<file path="config.mk">
export PLATFORM = ihp-sg13g2
export DESIGN_NAME = rr_arbiter4
export DESIGN_NICKNAME = d
export VERILOG_FILES = /design/src/rtl/arb_pkg.sv /design/src/rtl/decoder_2to4.sv /design/src/rtl/rr_arbiter4.sv
export SDC_FILE = /design/constraint.sdc
export NUM_CORES = 1
export LEC_CHECK = 0
export BUFFER_PORTS_ARGS = -buffer_cell sg13g2_buf_2
export CORE_AREA = 18 18 81 84
export CTS_CLUSTER_SIZE = 7
export DETAILED_ROUTE_END_ITERATION = 16
export DIE_AREA = 0 0 99 102
export PLACE_DENSITY = 0.5
export SYNTH_ARGS = -nofsm -noshare
export SYNTH_HDL_FRONTEND = slang
export SYNTH_SLANG_ARGS = --single-unit
</file>
<file path="constraint.sdc">
create_clock -name clk -period 2.4 [get_ports clk]
set_clock_uncertainty 0.2 [all_clocks]
set_input_delay 0 -clock clk [delete_from_list [all_inputs] [get_ports clk]]
set_output_delay 0 -clock clk [all_outputs]
set_load 0.01 [all_outputs]
</file>
<file path="src/rtl/arb_pkg.sv">
// Shared types, sizes and the round-robin selection helper for the
// four-requester arbiter.
package arb_pkg;

    localparam int N_REQ = 4;
    localparam int IDX_W = 2;

    typedef enum logic {
        IDLE = 1'b0,
        BUSY = 1'b1
    } state_t;

    typedef struct packed {
        logic             valid;
        logic [IDX_W-1:0] idx;
    } pick_t;

    // Walk from the farthest candidate back to ptr so the nearest set bit wins.
    function automatic pick_t rr_pick(input logic [IDX_W-1:0] ptr,
                                      input logic [N_REQ-1:0] req);
        pick_t            res;
        logic [IDX_W-1:0] cand;
        res.valid = 1'b0;
        res.idx   = ptr;
        for (int i = N_REQ - 1; i >= 0; i--) begin
            cand      = ptr + IDX_W'(i);
            res.valid = res.valid | req[cand];
            res.idx   = req[cand] ? cand : res.idx;
        end
        return res;
    endfunction

endpackage

</file>
<file path="src/rtl/decoder_2to4.sv">
// 2-to-4 one-hot decoder with enable; output is all-zero when disabled.
import arb_pkg::*;

module decoder_2to4 (
    input  logic [IDX_W-1:0] idx,
    input  logic             en,
    output logic [N_REQ-1:0] y
);

    assign y = en ? (N_REQ'(1) << idx) : {N_REQ{1'b0}};

endmodule

</file>
<file path="src/rtl/rr_arbiter4.sv">
// Round-robin arbiter for one shared resource: a grant is held until done,
// request drop, or the hold limit, and the last owner becomes lowest priority.
import arb_pkg::*;

module rr_arbiter4 #(
    parameter int HOLD_MAX = 8
) (
    input  logic             clk,
    input  logic             rst,
    input  logic [N_REQ-1:0] req,
    input  logic             done,
    output logic [N_REQ-1:0] gnt,
    output logic [IDX_W-1:0] gnt_idx,
    output logic             busy,
    output logic             timeout
);

    localparam int               CNT_W    = (HOLD_MAX > 0) ? $clog2(HOLD_MAX + 1) : 1;
    localparam bit               HOLD_EN  = (HOLD_MAX != 0);
    localparam logic [CNT_W-1:0] CNT_SAT  = CNT_W'(HOLD_MAX);
    localparam logic [CNT_W-1:0] CNT_LAST = HOLD_EN ? CNT_W'(HOLD_MAX - 1) : {CNT_W{1'b0}};

    state_t           state_q;
    logic [IDX_W-1:0] ptr_q;
    logic [IDX_W-1:0] gnt_idx_q;
    logic [CNT_W-1:0] cnt_q;
    logic [CNT_W-1:0] cnt_d;
    logic             timeout_q;

    pick_t            pick_s;
    logic             own_req_s;
    logic             rel_hold_s;
    logic             release_s;
    logic             tmo_s;

    assign pick_s     = rr_pick(ptr_q, req);
    assign own_req_s  = req[gnt_idx_q];
    assign rel_hold_s = HOLD_EN && (cnt_q == CNT_LAST);
    assign release_s  = done || !own_req_s || rel_hold_s;
    // Timeout is flagged only when the hold limit alone forced the release.
    assign tmo_s      = rel_hold_s && !done && own_req_s;

    // Saturating hold counter next value.
    always_comb begin
        cnt_d = cnt_q;
        if (cnt_q == CNT_SAT) begin
            cnt_d = cnt_q;
        end else begin
            cnt_d = cnt_q + CNT_W'(1);
        end
    end

    // Arbitration state machine with registered owner, pointer and timeout.
    always_ff @(posedge clk or posedge rst) begin
        if (rst) begin
            state_q   <= IDLE;
            ptr_q     <= {IDX_W{1'b0}};
            gnt_idx_q <= {IDX_W{1'b0}};
            cnt_q     <= {CNT_W{1'b0}};
            timeout_q <= 1'b0;
        end else begin
            case (state_q)
                IDLE: begin
                    timeout_q <= 1'b0;
                    if (pick_s.valid) begin
                        gnt_idx_q <= pick_s.idx;
                        cnt_q     <= {CNT_W{1'b0}};
                        state_q   <= BUSY;
                    end else begin
                        state_q   <= IDLE;
                    end
                end
                BUSY: begin
                    if (release_s) begin
                        state_q   <= IDLE;
                        ptr_q     <= gnt_idx_q + 2'd1;
                        cnt_q     <= {CNT_W{1'b0}};
                        timeout_q <= tmo_s;
                    end else begin
                        cnt_q     <= cnt_d;
                        timeout_q <= 1'b0;
                    end
                end
                default: begin
                    state_q   <= IDLE;
                    timeout_q <= 1'b0;
                end
            endcase
        end
    end

    assign busy    = (state_q == BUSY);
    assign gnt_idx = gnt_idx_q;
    assign timeout = timeout_q;

    decoder_2to4 u_dec (
        .idx (gnt_idx_q),
        .en  (busy),
        .y   (gnt)
    );

endmodule

</file>
==> impl_metrics.py, run 1 <==
metrics = {
    "status": {
        "status": "finished clean",
    },
    "logic_synthesis": {
        "synthCells": 72,
        "synth_area_per_cell_um2": 15.5,
        "syn_nets": 79,
        "yosys_warnings": 1,
        "synthDistinctLibCells": 23,
        "syn-cell-area_mm2": 0.00112,
        "synth_area_leaders": "dfrbpq_1 44%, mux2_1 8.1%, o21ai_1 5.7%, nand2_1 3.9%, inv_1 3.4%",
        "synth_top_area_share_pct": 43.9,
        "synth_seq_cells": 10,
        "yosysSeqAreaShare_pct": 43.9,
        "synth.largest_area_cell": "dfrbpq_1",
    },
    "clocking": {
        "numCtsBuffers": 3,
        "clk_latency_ns": 0.16,
        "clock_sinks": 10,
        "cts_hold_buffers": 5,
        "cts.repair.resized": 0,
        "clk_pin_slew_worst_paths_ns": 0.06,
        "htree_levels": 1,
        "cts_tree": "done",
        "cts_root_buf": "buf_2",
        "post-cts-setup-buffer-count": 0,
        "clk_path_buf_depth": 2,
    },
    "sta": {
        "setup-violations-final": 0,
        "finalCritPeriodShare_pct": 61.2,
        "slew_viol_final": 0,
        "tns_ns": 0,
        "hold_violations": 0,
        "drv_fanout": 0,
        "worst_slew_pin_slew_ns": 0.244,
        "fmax_mhz": 681,
        "maxSlewHeadroom_pct": 90.3,
        "rsz0062_at_grt": "false",
        "fin_crit_ns": 1.47,
        "whs_ns": 0.0139,
    },
    "grt": {
        "grt_overflow": 0,
        "grt_pass1_vias": 576,
        "antenna_found_initial": 0,
        "grt_usage_pct": 3.26,
        "grt_pass1_wl_mm": 3.55,
        "grt_max_degree": 9,
    },
    "setup_path": {
        "slowest_stage": "dlygate4sd3_1",
        "cp_cell_sequence": "dlygate4sd3_1 > buf_2 > nor4_1 > dlygate4sd3_1 > nand3_1 > o21ai_1",
        "cp_num_buf_inv": 3,
        "crit_top_cell": "dlygate4sd3_1",
        "end_kind": "flip-flop",
        "required_ns": 2.23,
        "critical_path.max_fanout": 5,
        "crit_type": "primary input to flip-flop",
        "max_stage_delay_ns": 0.45,
        "cp.arrival_ns": 1.30,
        "start_kind": "primary input",
        "crit_family": "buffers and inverters",
    },
    "power": {
        "leakagePower_uw": 0.171,
        "vdd_drop_max_mv": 1.92,
        "power_density_mw_per_mm2": 465,
        "finalPower_uw": 627,
    },
    "die": {
        "dieArea_mm2": 0.0101,
        "ios": 15,
        "die_y_um": 102,
        "initial_core_util_pct": 27.8,
        "core_mm2": 0.00401,
        "die_w_um": 99,
        "rows": 17,
        "taps": 0,
    },
    "routing": {
        "drc": 0,
        "top_layer": "Metal4",
        "wl_per_cell_um": 22.4,
        "drt-vias-per-instance": 6.16,
        "first_pass_iters": 4,
        "vias": 591,
        "drtAntennaViolNets": 0,
        "wl_metal3_um": 990,
        "routedLengthmetal2_mm": 1.09,
        "drt_iter0_drc": 75,
        "wl_metal4_um": 67,
        "drt_wl_total_mm": 2.15,
    },
    "worst_hold_path": {
        "hold_path.class": "primary input to flip-flop",
    },
    "run": {
        "maxCapViolCount": 0,
    },
    "final_layout": {
        "layout_commonest_cell": "buf_2",
        "nets": 105,
        "drive_gt1_share_pct": 18.8,
        "area_growth_syn_to_layout_pct": 21.0,
        "final_cell_mix": "17 x buf_2, 10 x dfrbpq_1, 7 x inv_1, 7 x o21ai_1, 6 x nand2_1",
        "fin_util_pct": 33.7,
        "diodes": 0,
    },
    "place": {
        "gp_congestion": 0.509,
        "portBuffers": 14,
        "hpwl_mm": 1.69,
    },
}
## worst register-to-register path: stages (launching register included)
cell,delay (ns)
dfrbpq_1,0.24
nand2b_1,0.11
a221oi_1,0.11
dlygate4sd3_1,0.40
nor2b_1,0.05
a21oi_1,0.08
## cells by family (layout without fill, tap and decap cells)
group                     count (synthesis)  in the layout  share of synthesized area (%)
and+or+nand+nor                          32             32                           25.9
buffers and inverters                     8             32                           5.53
xor gates and xnor gates                  2              2                           2.60
muxes                                     5              5                           8.13
DFF                                      10             10                           43.9
AOI/OAI and AO/OA                        15             15                           14.0
## layout make-up
type / count / area, µm²
repair buffers: 22 / 230
fillers: 270 / 2660
inverters: 7 / 38.1
multi-input cells: 54 / 564
clock buffers: 3 / 27.2
flip-flops and latches: 10 / 490
## registers in the layout, summed over array words and instances (netlist names)
| signal | cells |
|---|---|
| busy | 1 |
| cnt_q | 4 |
| gnt_idx | 2 |
| ptr_q | 2 |
| timeout | 1 |
## worst paths after layout
kind                               start    endpoint  slack [ns]  cells past startpoint
worst max-delay path              req[1]    cnt_q[2]        0.93                      6
worst min-delay path                done    cnt_q[2]        0.01                      4
worst max register to register  ptr_q[1]  gnt_idx[1]        1.10                      5
worst min register to register  cnt_q[3]     timeout        0.11                      1
max in group asynchronous            rst        busy        1.44                      4
min in group asynchronous            rst     timeout        0.32                      3
## cells in the mapped netlist
master    instances
a221oi_1          2
nand2b_1          3
or2_1             2
nor2_1            5
nand2_1           6
nor3_1            3
buf_8             1
mux2_1            5
dfrbpq_1         10
nand2b_2          1
xor2_1            1
inv_1             7
nand3_1           3
a22oi_1           1
xnor2_1           1
nor4_1            1
and2_1            1
nor2b_1           4
nand3b_1          1
and3_1            2
o21ai_1           7
a21o_1            2
a21oi_1           3
## layer usage
metal,track usage (%),vias up
Metal1,-,305
Metal2,8.18,270
Metal3,5.17,16
Metal4,0,0
Metal5,0,-
## power breakdown
| group | total, µW | internal, µW | switching [µW] |
|---|---|---|---|
| Sequential | 332 | 294 | 38.0 |
| Combinational | 237 | 125 | 111 |
| Clock | 58.1 | 24.8 | 33.1 |
## through the flow
stage	worst slack (ns)	std cells	area (µm²)
2_1_floorplan	1.22	72	1120
3_3_place_gp	1.25	88	1240
3_5_place_dp	1.20	88	1240
4_1_cts	0.928	96	1350
5_1_grt	0.888	96	1350
6_report	0.932	96	1350
Note: power is estimated with default switching activity, not from simulation.
==> run 2: changes to the inputs <==
clock period = 1.5 ns   (was 2.4 ns; I/O delays follow)
==> impl_metrics.py, run 2 (synthesized netlist as in run 1, its figures left out) <==
metrics = {
    "status": {
        "status": "finished clean",
    },
    "sta": {
        "setup-violations-final": 0,
        "whs_ns": 0.00203,
        "maxSlewHeadroom_pct": 92.5,
        "hold_violations": 0,
        "slew_viol_final": 0,
        "fmax_mhz": 721,
        "drv_fanout": 0,
        "worst_slew_pin_slew_ns": 0.188,
        "rsz0062_at_grt": "false",
        "finalCritPeriodShare_pct": 92.5,
        "fin_crit_ns": 1.39,
        "tns_ns": 0,
    },
    "final_layout": {
        "layout_commonest_cell": "buf_2",
        "regMostFlops": "cnt_q",
        "largest_reg_flops": 4,
        "diodes": 0,
        "drive_gt1_share_pct": 19.6,
        "final_cell_mix": "17 x buf_2, 10 x dfrbpq_1, 7 x inv_1, 7 x o21ai_1",
        "nets": 106,
        "area_growth_syn_to_layout_pct": 23.4,
    },
    "setup_path": {
        "cp_cell_sequence": "dlygate4sd3_1 > buf_2 > nor4_2 > dlygate4sd3_1 > nand3_1 > o21ai_1",
        "max_stage_delay_ns": 0.43,
        "crit_family": "buffers and inverters",
        "critical_path.max_fanout": 5,
        "crit_top_cell": "dlygate4sd3_1",
        "cp_num_buf_inv": 3,
        "required_ns": 1.33,
        "cp.arrival_ns": 1.22,
        "slowest_stage": "dlygate4sd3_1",
        "critPathLaunch": "req[1]",
        "crit_type": "primary input to flip-flop",
        "path_depth": 6,
        "start_kind": "primary input",
        "ff2ff_path_depth": 5,
        "r2r_start": "ptr_q[1]",
        "end_kind": "flip-flop",
    },
    "clocking": {
        "clk_latency_ns": 0.17,
        "numCtsBuffers": 3,
        "cts_tree": "done",
        "htree_levels": 1,
        "cts_root_buf": "buf_2",
        "post-cts-setup-buffer-count": 0,
        "clk_pin_slew_worst_paths_ns": 0.06,
        "clk_path_buf_depth": 2,
        "clock_sinks": 10,
    },
    "routing": {
        "vias": 574,
        "drc": 0,
        "drt-vias-per-instance": 5.92,
        "wl_metal3_um": 964,
        "wl_per_cell_um": 23.2,
        "top_layer": "Metal4",
        "routedLengthmetal2_mm": 1.21,
        "drt_wl_total_mm": 2.25,
        "drtAntennaViolNets": 0,
        "first_pass_iters": 4,
        "wl_metal4_um": 85,
        "drt_iter0_drc": 36,
    },
    "power": {
        "seqPwrFrac_pct": 53.6,
        "p_sw_uw": 296,
        "power_density_mw_per_mm2": 732,
        "vdd_drop_max_mv": 4.16,
        "leakagePower_uw": 0.169,
        "clockPowerShare_pct": 9.9,
        "comb_power_share_pct": 36.6,
        "internal_power_uw": 713,
        "power.share.switching_pct": 29.3,
    },
    "worst_hold_path": {
        "min_from": "req[0]",
        "hold_path.class": "primary input to flip-flop",
        "worstHoldPathCells": 5,
    },
    "place": {
        "hpwl_mm": 1.70,
        "gp_congestion": 0.509,
        "portBuffers": 14,
    },
    "die": {
        "rows": 17,
        "taps": 0,
        "core_mm2": 0.00401,
        "ios": 15,
        "dieArea_mm2": 0.0101,
        "die_w_um": 99,
        "initial_core_util_pct": 27.8,
        "die_y_um": 102,
    },
    "grt": {
        "grt_usage_pct": 3.36,
        "grt_overflow": 0,
        "antenna_found_initial": 0,
        "grt_max_degree": 9,
        "grt_pass1_wl_mm": 3.51,
        "grt_pass1_vias": 573,
    },
    "run": {
        "maxCapViolCount": 0,
    },
}
[run 2: cell count changes in the layout (fill, tap and decap cells not counted), sizes merged]
cell / delta
dlygate4sd3: +1
[run 2: per-layer routing]
metal | track usage (%) | up-vias
Metal5 | 0 | -
Metal4 | 0 | 0
Metal3 | 4.91 | 12
Metal2 | 8.93 | 257
Metal1 | - | 305
[run 2: power groups by stage]
stage | Sequential (µW) | Clock [µW] | Combinational, µW
finish | 541 | 99.3 | 369
global route | 554 | 110 | 407
CTS | 543 | 101 | 374
detailed placement | 550 | 0 | 359
global placement | 545 | 0 | 359
floorplan | 541 | 0 | 256
[run 2: per-stage QoR]
stage	power, µW	setup WS (ns)	cell area [µm²]	utilization (%)	cells
after floorplan	798	0.324	1120	-	72
after global placement	904	0.355	1240	31.0	88
after detailed placement	909	0.315	1240	31.0	88
after CTS	1020	0.0393	1370	34.1	97
after global routing	1070	0.0613	1380	34.3	97
final	1010	0.113	1380	34.3	97
[run 2: final timing paths]
check / endpoint / slack (ns)
hold reg to reg: timeout / 0.11
setup reg to reg: gnt_idx[1] / 0.21
max in group asynchronous: cnt_q[2] / 0.54
hold / removal: cnt_q[0] / 0.002
min in group asynchronous: cnt_q[0] / 0.31
setup / recovery: cnt_q[2] / 0.11
[run 2: cell type report]
cell class / count / area (µm²)
Sequential cell: 10 / 490
Inverter: 7 / 38.1
Multi-Input combinational cell: 54 / 575
Fill cell: 273 / 2630
Timing Repair Buffer: 23 / 247
Clock buffer: 3 / 27.2
[run 2: timing repair]
action	in CTS	in global routing
gates resized for setup	0	1
hold buffers	6	0
setup endpoints to repair	0	1
endpoints found under the hold margin	7	0
[run 2: worst reg2reg max path, stage delays in order, from the launching register on]
cell and delay (ns):
dfrbpq_1 0.26, nand2b_1 0.10, a221oi_1 0.06, dlygate4sd3_1 0.40, nor2b_1 0.09, a21oi_1 0.08
